$ cat src/rtl/tlm_sync_fifo.sv
// Single-clock show-ahead FIFO with blocking or drop-on-full put side,
// registered fill-level flags, flush and a saturating drop counter.
module tlm_sync_fifo #(
    parameter int WIDTH    = 32,
    parameter int DEPTH    = 16,
    parameter bit BLOCKING = 1'b1,
    parameter int AF_LEVEL = DEPTH - 2,
    parameter int AE_LEVEL = 2
) (
    input  logic                       clk,
    input  logic                       rst_n,
    input  logic                       put_valid,
    input  logic [WIDTH-1:0]           put_data,
    output logic                       put_ready,
    output logic                       get_valid,
    output logic [WIDTH-1:0]           get_data,
    input  logic                       get_ready,
    input  logic                       flush,
    output logic [$clog2(DEPTH+1)-1:0] count,
    output logic                       full,
    output logic                       empty,
    output logic                       almost_full,
    output logic                       almost_empty,
    output logic [15:0]                drop_cnt
);
    localparam int AW = (DEPTH > 1) ? $clog2(DEPTH) : 1;
    localparam int CW = $clog2(DEPTH + 1);

    logic [WIDTH-1:0] mem_q [DEPTH];
    logic [AW-1:0]    wr_ptr_q, wr_ptr_d, rd_ptr_q, rd_ptr_d;
    logic [CW-1:0]    count_q, count_d;
    logic [15:0]      drop_q, drop_d;
    logic             full_q, empty_q, af_q, ae_q;
    logic             put_fire, get_fire;

    assign put_fire = put_valid & ~full_q & ~flush;
    assign get_fire = ~empty_q & get_ready & ~flush;

    always_comb begin
        wr_ptr_d = wr_ptr_q;
        rd_ptr_d = rd_ptr_q;
        count_d  = count_q;
        drop_d   = drop_q;
        if (flush) begin
            wr_ptr_d = '0;
            rd_ptr_d = '0;
            count_d  = '0;
        end else begin
            if (put_fire)
                wr_ptr_d = (wr_ptr_q == AW'(DEPTH - 1)) ? '0 : wr_ptr_q + 1'b1;
            if (get_fire)
                rd_ptr_d = (rd_ptr_q == AW'(DEPTH - 1)) ? '0 : rd_ptr_q + 1'b1;
            if (put_fire && !get_fire)
                count_d = count_q + 1'b1;
            else if (get_fire && !put_fire)
                count_d = count_q - 1'b1;
            // A full FIFO never frees a slot for the same-cycle put in try_put mode either
            if (!BLOCKING && put_valid && full_q && drop_q != 16'hFFFF)
                drop_d = drop_q + 16'd1;
        end
    end

    always_ff @(posedge clk) begin
        if (!rst_n) begin
            wr_ptr_q <= '0;
            rd_ptr_q <= '0;
            count_q  <= '0;
            drop_q   <= '0;
            full_q   <= 1'b0;
            empty_q  <= 1'b1;
            af_q     <= (AF_LEVEL == 0);
            ae_q     <= 1'b1;
        end else begin
            wr_ptr_q <= wr_ptr_d;
            rd_ptr_q <= rd_ptr_d;
            count_q  <= count_d;
            drop_q   <= drop_d;
            full_q   <= (count_d == CW'(DEPTH));
            empty_q  <= (count_d == '0);
            af_q     <= (32'(count_d) >= 32'(AF_LEVEL));
            ae_q     <= (32'(count_d) <= 32'(AE_LEVEL));
        end
    end

    // Storage is deliberately left out of reset; contents are dead once pointers clear
    always_ff @(posedge clk) begin
        if (put_fire)
            mem_q[wr_ptr_q] <= put_data;
    end

    assign put_ready    = BLOCKING ? ~full_q : 1'b1;
    assign get_valid    = ~empty_q;
    assign get_data     = mem_q[rd_ptr_q];
    assign count        = count_q;
    assign full         = full_q;
    assign empty        = empty_q;
    assign almost_full  = af_q;
    assign almost_empty = ae_q;
    assign drop_cnt     = drop_q;
endmodule

$ cat config.mk
export PLATFORM = ihp-sg13g2
export DESIGN_NAME = tlm_sync_fifo
export DESIGN_NICKNAME = d
export VERILOG_FILES = /design/src/rtl/tlm_sync_fifo.sv
export SDC_FILE = /design/constraint.sdc
export NUM_CORES = 1
export LEC_CHECK = 0
export ABC_AREA = 1
export BUFFER_PORTS_ARGS = -buffer_cell sg13g2_buf_2
export CAP_MARGIN = 20
export CORE_ASPECT_RATIO = 1.25
export CORE_UTILIZATION = 32
export CTS_CLUSTER_SIZE = 6
export DETAILED_ROUTE_END_ITERATION = 6
export GPL_ROUTABILITY_DRIVEN = 0
export SYNTH_ARGS = -nofsm -noshare
export SYNTH_HDL_FRONTEND = slang
export SYNTH_SLANG_ARGS = --single-unit
export TNS_END_PERCENT = 10
$ cat constraint.sdc
create_clock -name clk -period 1.1 [get_ports clk]
set_clock_uncertainty 0.1 [all_clocks]
set_input_delay 0.055 -clock clk [delete_from_list [all_inputs] [get_ports clk]]
set_output_delay 0.055 -clock clk [all_outputs]
set_load 0.005 [all_outputs]
Yosys cells after proc, flatten, opt, wreduce, memory -nomap -nowiden

Memories as Yosys holds them, arrays and structs flattened. A register that Yosys moved wholly into a read port is not among the register bits.
Cells that the tools add are included.

Add/sub/neg operators: 4
Magnitude comparators: 2
Equality and inequality tests: 3
Mux-type cells: 9
Bitwise gates (word level): 8
Reduce and logical (&&, ||, !) cells: 6

Operators by type and width:

| kind                | count |
|---|---|
| $mux 4              | 4 |
| $mux 5              | 3 |
| $add 4x1->4 const B | 2 |
| $eq 4x4->1 const B  | 2 |
| $add 5x1->5 const B | 1 |
| $eq 5x5->1 const B  | 1 |
| $ge 5x4->1 const B  | 1 |
| $le 5x2->1 const B  | 1 |
| $logic_not 5->1     | 1 |
| $sub 5x1->5 const B | 1 |
| $and 1x1->1         | 4 |
| $not 1->1           | 4 |
| $logic_and 1x1->1   | 2 |
| $logic_not 1->1     | 2 |
| $mux 1              | 2 |
| $reduce_or 2->1     | 1 |

Flip-flop bits (word level): 17
RAM bits: 512
Word-level logic and storage cells: 40
Memories kept: 1

Memories:

| name  | words | width | rd ports | clocked after Yosys merged registers in | write ports | line | source |
|---|---|---|---|---|---|---|---|
| mem_q | 16    | 32    | 1        | 1                                       | 1           | 29   | `logic [WIDTH-1:0] mem_q [DEPTH];` |

Depth between registers and ports, before layout

Gate-level depths: netlist of run 1.

Word-level depth: 9
Depth in mapped cells: 13
Gate-level depth less buffers: 11

Worst setup path before layout of run 1

OpenSTA, ideal clock, no wires.

Path kind: flip-flop to flip-flop
Start point: register full_q, in the netlist full
End point: register full_q, in the netlist full
Library setup time: 0.125 ns
Arrival time: 1.002 ns
Data required time: 0.875 ns
Path slack: -0.127 ns
Stages on the path, launching flop included: 12
Buffers on the path: 2
Clock period less this slack: 1.227 ns
Cells stage by stage: dfrbpq_1 nor3_2 buf_8 nand3_1 buf_4 nor2_2 nand2_2 nand2_2 nand2_2 nand2b_2 nand3_1 nor2_1

Longest elaborated chain between the ends: 9
Elaborated cells on any way between the ends: 10
Classes of those cells: eq/ne: 1; mux: 3; bitwise: 3; reduce/logical: 3

RTL lines:

| item                        | line | source |
|---|---|---|
| start, declared             | 33   | `logic full_q, empty_q, af_q, ae_q;` |
| start signal, assigned      | 78   | `full_q <= (count_d == CW'(DEPTH));` |
| $not 1->1 *                 | 36   | `assign put_fire = put_valid & ~full_q & ~flush;` |
| $and 1x1->1 * (2 in series) | 36   |  |
| $logic_not 1->1             | 55   | `else if (get_fire && !put_fire)` |
| $logic_and 1x1->1           | 55   |  |
| $mux 5                      | 55   |  |
| $mux 5 *                    | 53   | `if (put_fire && !get_fire)` |
| $mux 5 *                    | 44   | `if (flush) begin` |
| $eq 5x5->1 *                | 78   |  |

Every way passes the cells marked *; elsewhere a longest branch is shown, timed or not.
A chain may end at the register's enable or synchronous reset.

==> impl_results.md, run 1 <==
* Outcome: finished, violations left
* Failing checks: fanout limit, setup timing
* CTS max path bufs at 3
* Die X at between 300 and 400 um
* Max Transition Viols Final at 0
* Critical path class: flip-flop to output port
* Prevailing post-synth register cell: dfrbpq_1
* Internal power at around 43 mW
* Hold Path Class: primary input to flip-flop
* Worst-skew pair later-pin latency at around 0.33 ns
* Arr. time, crit path at between 1 and 1.5 ns
* Syn Area/Cell at 15.71 um2
* CTS tree: built
* Critical Path Start Type: flip-flop
* Vias at 22,520
* Nets at slightly above 4,000
* Area delta synth->final at 39.02%
* Max-Cap Viols at 0
* Clock Sinks at roughly 530
* Worst-path clk slew at 0.02 ns
* Synthesized area at ~47,000 um2
* Netlist cell types at 29
* GRT Total Usage at under 10%
* TritonRoute pass-1 iters at 5
* NetSw at 8.168 mW
* Wl on Metal2 at between 50,000 and 60,000 um
* Minimum clock period at 1.607 ns
* Tightest Pin Transition at 0.2798 ns
* Antenna violations before repair at 0
* Max layer used: Metal5
* Setup TNS at -118.80 ns
* CTS buffer count at ~110
* Filler cells at 8,430
* Row cnt at between 100 and 150
* Core area at roughly 140,000 um2
* Die area at roughly 170,000 um2
* H-tree levels at 4
* First-pass GRT wire length at approximately 160,000 um
* Die H at about 460 um
* RSZ-0062 raised after global routing: true
* Fraction of layout cells with a size suffix above 1 at roughly 18%
* Metal3 Wirelength at 41,750 um
* Residual DRC at 0
* Post-synthesis instance total at ~3,000
* Post-route ant nets at 0
* Final worst-path cycle share at 146.1%
* Largest net degree at the start of global routing at 17
* CTS Root Cell: buf_16
* FF+latch count, synth at between 500 and 600
* Worst Setup End Kind: output port
* Finished Layout Cells at just over 4,000
* Vias in the first global route at about 22,000
* PortBufs at about 80
* Antenna diode count at 0
* CP required at ~0.94 ns
* Drt total wl at 102,900 um
* Starting density of the core at about 32%
* Routed len/inst at between 20 and 30 um
* Overflow after GRT at 0
* DR WL Metal4 at roughly 2600 um
* Max-fanout violation count at 1
* Max IR drop VDD at a little over 30 mV
* Placed cells at between 3,000 and 4,000
* Max Freq at 622.3 MHz
* Vias per cell at between 5 and 6
* Relative slew margins at 88.84%
* Commonest non-fill, non-tap cell in the layout: o21ai_1
* Commonest non-fill, non-tap cells in the layout: 701 x o21ai_1, 597 x nand2_1, 533 x tiehi
* Seq pwr share at a little over half
* Starting DRT DRC Count at 1,246
* Tap cell count at 0
* Post-DP HPWL at roughly 75,000 um
* Sw Ratio at roughly 16%
* Setup slack after layout at -0.5070 ns
* Count of final setup violators at roughly 560
* Pwr/cell area at 787.6 nW/um2
* Seq/Total Area, Yosys at a little under three fifths
* Clock share of power at about two fifths
* Final cell utilization of the core at between 40% and 50%
* Io pins at 96
* Yosys Warn Count at 1
* Leakage dissipation at 5482 nW
* CTS Hold Bufs at 33
* Number of failing hold endpoints at the final stage at 0
* Comb power frac at approximately 4.2%
* CP max FO at 8
[critical path, cell delays in order (launching register included)]
cell      delay [ns]
dfrbpq_2        0.20
buf_8           0.09
buf_16          0.09
buf_16          0.07
buf_16          0.07
buf_8           0.07
o21ai_1         0.11
o21ai_1         0.07
a22oi_1         0.10
o21ai_1         0.08
buf_2           0.09
buf_8           0.07
[per-layer routing]
layer | track usage, % | up-vias
Metal1 | - | 11900
Metal2 | 19.27 | 10180
Metal3 | 11.22 | 427
Metal4 | 0.06208 | 4
Metal5 | 0 | -
[power by group through the flow]
| stage | registers, mW | logic [mW] | clock network, mW |
|---|---|---|---|
| after floorplan | 27.7 | 1.23 | 0 |
| after global placement | 27.7 | 1.92 | 0 |
| after detailed placement | 27.7 | 1.96 | 0 |
| after CTS | 27.6 | 2.09 | 21.7 |
| after global routing | 27.6 | 2.46 | 22.4 |
| final | 27.6 | 2.17 | 21.5 |
[synthesized netlist by cell type (2+ instances only)]
master | n | area (um2)
buf_2 | 33 | 299.4
nor3_1 | 8 | 72.58
inv_4 | 2 | 21.77
buf_1 | 132 | 958.0
o21ai_1 | 701 | 6359
nand3_1 | 261 | 2368
nor2_1 | 16 | 116.1
nand2b_1 | 72 | 653.2
a21oi_1 | 193 | 1751
nor3_2 | 3 | 48.99
nand2_1 | 637 | 4623
dfrbpq_1 | 533 | 26110
buf_4 | 112 | 1626
inv_2 | 4 | 29.03
nor2b_1 | 5 | 45.36
nand2_2 | 5 | 54.43
inv_1 | 223 | 1214
and2_1 | 15 | 136.1
nor2_2 | 5 | 54.43
nand4_1 | 2 | 21.77
a22oi_1 | 11 | 119.3
[timing repair]
| item | 4_1_cts | 5_1_grt |
|---|---|---|
| setup endpoints to repair | 559 | 561 |
| endpoints found under the hold margin | 184 | 1 |
| cloned | 0 | 0 |
| resized for setup | 159 | 165 |
| setup buffers | 14 | 31 |
| pin swaps | 49 | 68 |
[worst paths after layout]
path / from / endpoint / slack, ns / cells after the start
setup / recovery: flip-flop / get_data[18] / -0.51 / 11
hold / removal: get_ready / rd_ptr_q[0] / 0.05 / 6
hold reg to reg: mem_q[14][13] / mem_q[14][13] / 0.18 / 2
setup reg to reg: full / mem_q[8][14] / -0.30 / 10
[cell families after synthesis]
| kind of cell | after synthesis | share of synthesized area [%] |
|---|---|---|
| DFF | 533 | 55.76 |
| other | 2 | 0.03100 |
| AOI/OAI and AO/OA | 906 | 17.61 |
| buffers and inverters | 509 | 9.043 |
| and+or+nand+nor | 1030 | 17.53 |
| xor gates and xnor gates | 1 | 0.03100 |
[registers in the layout, summed over array words and instances (netlist names), named ones only]
name / cells
almost_full: 1
rd_ptr_q: 4
almost_empty: 1
count: 5
full: 1
wr_ptr_q: 4
mem_q: 512
empty: 1
[layout make-up]
cell class                      instances  area [um2]  share of cell area, %
Multi-Input combinational cell       1937       16770                  25.77
Inverter                              230        1312                  2.015
Timing Repair Buffer                  697       11750                  18.05
Clock buffer                          117        5155                  7.918
Clock inverter                          1       5.443               0.008361
Sequential cell                       533       26120                  40.12
Tie cell                              549        3984                  6.121
[stage by stage]
step | hold slack [ns] | instance area (um2) | setup slack [ns] | power, mW
6_report | 0.04800 | 65100 | -0.5070 | 51.27
5_1_grt | -0.0005946 | 65100 | -0.6713 | 52.50
4_1_cts | -0.06158 | 63210 | -0.5701 | 51.31
3_5_place_dp | 0.1203 | 56050 | -0.3758 | 29.71
3_3_place_gp | 0.1186 | 56050 | -0.3420 | 29.65
2_1_floorplan | 0.02685 | 50890 | -0.08840 | 28.88
Note: power is estimated with default switching activity, not from simulation.
==> run 2: changes to the inputs <==
Settings changed: CORE_ASPECT_RATIO 1.25 to 1.2, MAX_ROUTING_LAYER from default to Metal4.
==> impl_results.md, run 2 (synthesis gave the netlist of run 1 again) <==
* Outcome: finished, violations left
* Failing checks: fanout limit, setup timing
* Largest register FFs at about 500
* PortBufs at between 70 and 80
* Relative slew margins at 90.15%
* Critical Path Start Type: flip-flop
* Commonest non-fill, non-tap cell in the layout: o21ai_1
* Largest net degree at the start of global routing at 17
* Finished Layout Cells at around 4,100
* CTS buffer count at about 110
* Tightest Pin Transition at 0.2470 ns
* Fraction of layout cells with a size suffix above 1 at between 10% and 20%
* Clock Sinks at between 500 and 600
* Worst-path clk slew at 0.02 ns
* Number of failing hold endpoints at the final stage at 0
* Die H at 454.1 um
* Hold_ws at ~0.037 ns
* Arr. time, crit path at 1.45 ns
* Vias per cell at 5.578
* Sw Ratio at 16.01%
* CTS max path bufs at 3
* Row cnt at 110
* RSZ-0062 raised after global routing: true
* Biggest register: mem_q
* Starting density of the core at 32.32%
* Placed cells at just under 4,000
* RR Endpoint: mem_q[1][10]
* Residual DRC at 0
* Post-route ant nets at 0
* Routed len/inst at roughly 25 um
* Commonest non-fill, non-tap cells in the layout: 701 x o21ai_1, 602 x nand2_1, 533 x tiehi
* Max IR drop VDD at roughly 45 mV
* Seq pwr share at a little over half
* Drt total wl at ~100,000 um
* Die area at between 150,000 and 200,000 um2
* CP max FO at 8
* CP required at between 0.9 and 1 ns
* Max Transition Viols Final at 0
* R2R Setup Slk at -0.35 ns
* Nets at just over 4,000
* Minimum clock period at between 1.5 and 2 ns
* Max Freq at around 620 MHz
* Critical hold path startpoint: put_data[26]
* Total power at 51.31 mW
* Setup TNS at -117.93 ns
* Overflow after GRT at 0
* Worst-skew pair later-pin latency at roughly 0.34 ns
* NetSw at about 8.2 mW
* Antenna diode count at 0
* Antenna violations before repair at 0
* Tap cell count at 0
* Area delta synth->final at 36.39%
* Post-DP HPWL at approximately 74,000 um
* Leakage dissipation at approximately 5500 nW
* Starting DRT DRC Count at 1,328
* Max-fanout violation count at 1
* Cells on Worst Hold Path at 4
* Die X at approximately 380 um
* Internal power at between 40 and 50 mW
* CTS tree: built
* TritonRoute pass-1 iters at 5
* Io pins at 96
* H-tree levels at 4
* Core area at ~140,000 um2
* Vias at around 23,000
* GRT Total Usage at 10.30%
* Hold Path Class: primary input to flip-flop
* Final cell utilization of the core at 44.08%
* Pwr/cell area at between 800 and 900 nW/um2
* Max-Cap Viols at 0
* Setup slack after layout at -0.5061 ns
* Worst Setup End Kind: output port
* Hold Crit Endpoint: mem_q[1][26]
* Reg-to-reg startpoint: full
* First-pass GRT wire length at roughly 150,000 um
* Count of final setup violators at 555
* Final worst-path cycle share at 146.0%
* R2r worst-path depth at 10
* Vias in the first global route at 22,320
* Critical path class: flip-flop to output port
* Comb power frac at 4.2%
* Clock share of power at a little over two fifths
* CTS Root Cell: buf_16
## run 2: cell count changes in the layout (fill, tap and decap cells not counted), moves of 2 or more
cell | before | now
a21oi_1 | 169 | 172
a21oi_2 | 25 | 22
buf_1 | 168 | 179
buf_16 | 183 | 156
buf_2 | 169 | 183
buf_4 | 93 | 101
buf_8 | 168 | 156
inv_4 | 4 | 2
nand2_1 | 597 | 602
nand2_2 | 45 | 40
## run 2: per-stage QoR
step,area [um2],setup WS [ns]
5_1_grt,63870,-0.6551
2_1_floorplan,50890,-0.08840
3_3_place_gp,55330,-0.3690
6_report,63870,-0.5061
3_5_place_dp,55380,-0.4297
4_1_cts,62460,-0.5888
## run 2: layout make-up
| type | instances | area, um2 |
|---|---|---|
| clock buffers | 118 | 5162 |
| clock inverters | 1 | 5.443 |
| repair buffers | 690 | 10560 |
| fillers | 8548 | 81030 |
| inverters | 230 | 1315 |
| tie cells | 549 | 3984 |
| multi-input cells | 1937 | 16730 |
| flip-flops and latches | 533 | 26120 |
## run 2: worst max-delay path by stage
stage | from | end | slack (ns) | cells after the start
global placement | flip-flop | get_data[18] | -0.37 | 8
finish | flip-flop | get_data[19] | -0.51 | 11
global route | flip-flop | get_data[24] | -0.66 | 12
floorplan | full | almost_empty | -0.09 | 12
detailed placement | flip-flop | get_data[18] | -0.43 | 10
CTS | flip-flop | get_data[18] | -0.59 | 10
## run 2: worst max-delay path: stages (launching register included)
cell and delay, ns:
dfrbpq_2 0.21, inv_2 0.07, buf_8 0.11, buf_8 0.10, buf_16 0.08, buf_8 0.07, nand2b_1 0.04, nand3_1 0.08
nand3_1 0.07, nand3_1 0.13, nand2_2 0.07, buf_2 0.09
## run 2: power groups by stage
stage                     Sequential, mW  Combinational (mW)  Clock (mW)
final                               27.6                2.17        21.6
after global routing                27.6                2.46        22.5
after CTS                           27.5                2.09        21.7
after detailed placement            27.7                1.93           0
after global placement              27.7                1.90           0
after floorplan                     27.7                1.23           0
## run 2: repair_timing
item                                   in CTS  in global routing
gates cloned                                0                  0
hold buffers                               33                  0
pin swaps                                  43                 62
endpoints found under the hold margin     190                  0
gates resized for setup                   160                157
setup endpoints to repair                 558                561
setup buffers                              25                 17
## run 2: metal layers
metal   global-route usage [%]  part of all wire [%]  vias to the layer above  wire [um]
Metal1                       -                     -                    11890          -
Metal2                   18.93                    55                    10260      56720
Metal3                   11.44                    41                      484      42390
Metal4                  0.2474                   3.3                        0       3399
Metal5                       -                     0                        -          0
==> run 3: changes to the inputs <==
Settings changed: CELL_PAD_IN_SITES_DETAIL_PLACEMENT from default to 1, CELL_PAD_IN_SITES_GLOBAL_PLACEMENT from default to 2, GPL_TIMING_DRIVEN from default to 0, PLACE_DENSITY_LB_ADDON from default to 0.1.
==> impl_results.md, run 3 (synthesis gave the netlist of run 1 again) <==
* Biggest register: mem_q
* Commonest non-fill, non-tap cell in the layout: o21ai_1
* CP max FO at 8
* Max-Cap Viols at 0
* Minimum clock period at just under 2 ns
* Clock share of power at 42.5%
* Final Cell Area at approximately 65,000 um2
* Starting DRT DRC Count at 2,047
* Antenna diode count at 0
* Setup slack after layout at -0.8813 ns
* Clock Sinks at 533
* CP required at approximately 0.94 ns
* Relative slew margins at 81.53%
* Max-fanout violation count at 1
* CTS buffer count at around 110
* Place WS at -1.648 ns
* R2R Setup Slk at -0.70 ns
* Tap cell count at 0
* Number of failing hold endpoints at the final stage at 3
* Die X at between 300 and 400 um
* Vias at 25,750
* Max IR drop VDD at roughly 27 mV
* First-pass GRT wire length at around 260,000 um
* Metal3 global-route usage at 22.23%
* Vias per cell at 6.343
* Sw Ratio at around 17%
* Core area at roughly 140,000 um2
* Comb power frac at approximately 4.4%
* Arr. time, crit path at 1.83 ns
* Worst Setup End Kind: output port
* Pwr/cell area at between 700 and 800 nW/um2
* Overflow after GRT at 0
* Filler cells at roughly 9,800
* Residual DRC at 0
* Critical Path Start Type: flip-flop
* Die H at roughly 450 um
* Highest-delay cell along the critical path: o21ai_1
* Hold_ws at -0.09836 ns
* Max Freq at 504.7 MHz
* Routed len/inst at approximately 49 um
* RSZ-0062 raised after global routing: true
* Total power at a little over 50 mW
* Outcome: finished, violations left
* Fraction of layout cells with a size suffix above 1 at about 17%
* Io pins at 96
* Largest stage delay, worst path at ~0.3 ns
* Finished Layout Cells at 4,059
* Largest net degree at the start of global routing at 17
* Area after DPL at between 50,000 and 60,000 um2
* Failing checks: hold timing, fanout limit, setup timing
* Area delta synth->final at 39.85%
* CTS Root Cell: buf_16
* Metal2 Usage GRT at between 30% and 40%
* Vias in the first global route at ~25,000
* H-tree levels at 4
* PortBufs at 78
* Worst-path clk slew at 0.02 ns
* CTS tree: built
* Critical path class: flip-flop to output port
* CTS max path bufs at 3
* Hold Path Class: primary input to flip-flop
* Drt total wl at around 200,000 um
* GRT Total Usage at ~20%
* Commonest non-fill, non-tap cells in the layout: 701 x o21ai_1, 611 x nand2_1, 533 x tiehi
* Most used routing layer: Metal2
* Post-route ant nets at 0
* Post-DP HPWL at 157,300 um
* Final worst-path cycle share at 180.1%
* Nets at ~4,100
* NetSw at between 8 and 9 mW
* Internal power at 43.02 mW
* Leakage dissipation at about 5100 nW
* CTS Hold Bufs at 38
* Starting density of the core at about a third
* Count of final setup violators at between 500 and 600
* TritonRoute pass-1 iters at 5
* Metal4 usage at under 10%
* Die area at roughly 170,000 um2
* Worst-path cell chain: buf_8 -> inv_4 -> buf_8 -> buf_16 -> buf_16 -> buf_4 -> nor2_1 -> o21ai_1 -> a22oi_1 -> o21ai_1 -> buf_2
* Seq pwr share at 53.1%
* Max Transition Viols Final at 0
* Largest register FFs at 512
* Antenna violations before repair at 0
* Tightest Pin Transition at roughly 0.46 ns
* Placed cells at ~3,900
* Row cnt at 110
* Worst-skew pair later-pin latency at approximately 0.35 ns
-- run 3: cell count changes in the layout (fill, tap and decap cells not counted), moves of 2 or more --
cell	delta
inv_2	-3
buf_4	+47
nand2_1	+9
inv_8	-2
buf_1	-27
dlygate4sd3_1	+5
nand2_2	-9
buf_16	+44
buf_2	-53
a21oi_2	-11
inv_1	+2
a21oi_1	+11
buf_8	-15
inv_4	+3
-- run 3: cell type report --
class | instances | area, um2 | share of cell area [%]
buffer | 277 | 4768 | 7.281
clock buffer | 113 | 5126 | 7.827
sequential | 533 | 26120 | 39.88
inverter | 230 | 1301 | 1.987
multi-input combinational | 1937 | 16630 | 25.40
tie | 549 | 3984 | 6.084
clock inverter | 1 | 5.443 | 0.008312
timing repair buffer | 419 | 7555 | 11.54
-- run 3: through the flow --
step                      util (%)  TNS, ns
final                        45.20  -301.79
after global routing         45.20  -329.21
after CTS                    43.45  -326.64
after detailed placement     36.85  -459.60
after global placement       35.61  -149.35
after floorplan                  -   -7.176
-- run 3: layer usage --
| layer | wire length [um] | share of wire, % |
|---|---|---|
| Metal5 | 0 | 0 |
| Metal4 | 13870 | 6.9 |
| Metal2 | 102400 | 51 |
| Metal3 | 84310 | 42 |
-- run 3: worst paths after layout --
check,startpoint,end,cells after the start
max,flip-flop,get_data[18],11
min,put_valid,wr_ptr_q[0],5
max reg2reg,full,mem_q[8][15],14
min reg2reg,mem_q[1][17],mem_q[1][17],2
-- run 3: power by group through the flow --
stage / Clock, mW / Combinational (mW) / Sequential (mW)
2_1_floorplan: 0 / 1.23 / 27.7
3_3_place_gp: 0 / 1.91 / 27.7
3_5_place_dp: 0 / 2.02 / 27.7
4_1_cts: 22.0 / 2.19 / 27.5
5_1_grt: 22.8 / 2.56 / 27.6
6_report: 22.1 / 2.31 / 27.6
-- run 3: timing repair --
| item | in CTS | in global routing |
|---|---|---|
| gates resized for setup | 597 | 259 |
| setup buffers | 23 | 33 |
| endpoints found under the setup margin | 557 | 559 |
| endpoints found under the hold margin | 236 | 7 |
| pin swaps | 45 | 45 |
-- run 3: worst max-delay path, delay by kind of cell (launching register included) --
family	cells	cell delay [ns]
buffers and inverters	7	0.66
AO/OA/AOI/OAI	3	0.55
flip-flops	1	0.21
AND/OR/NAND/NOR	1	0.05
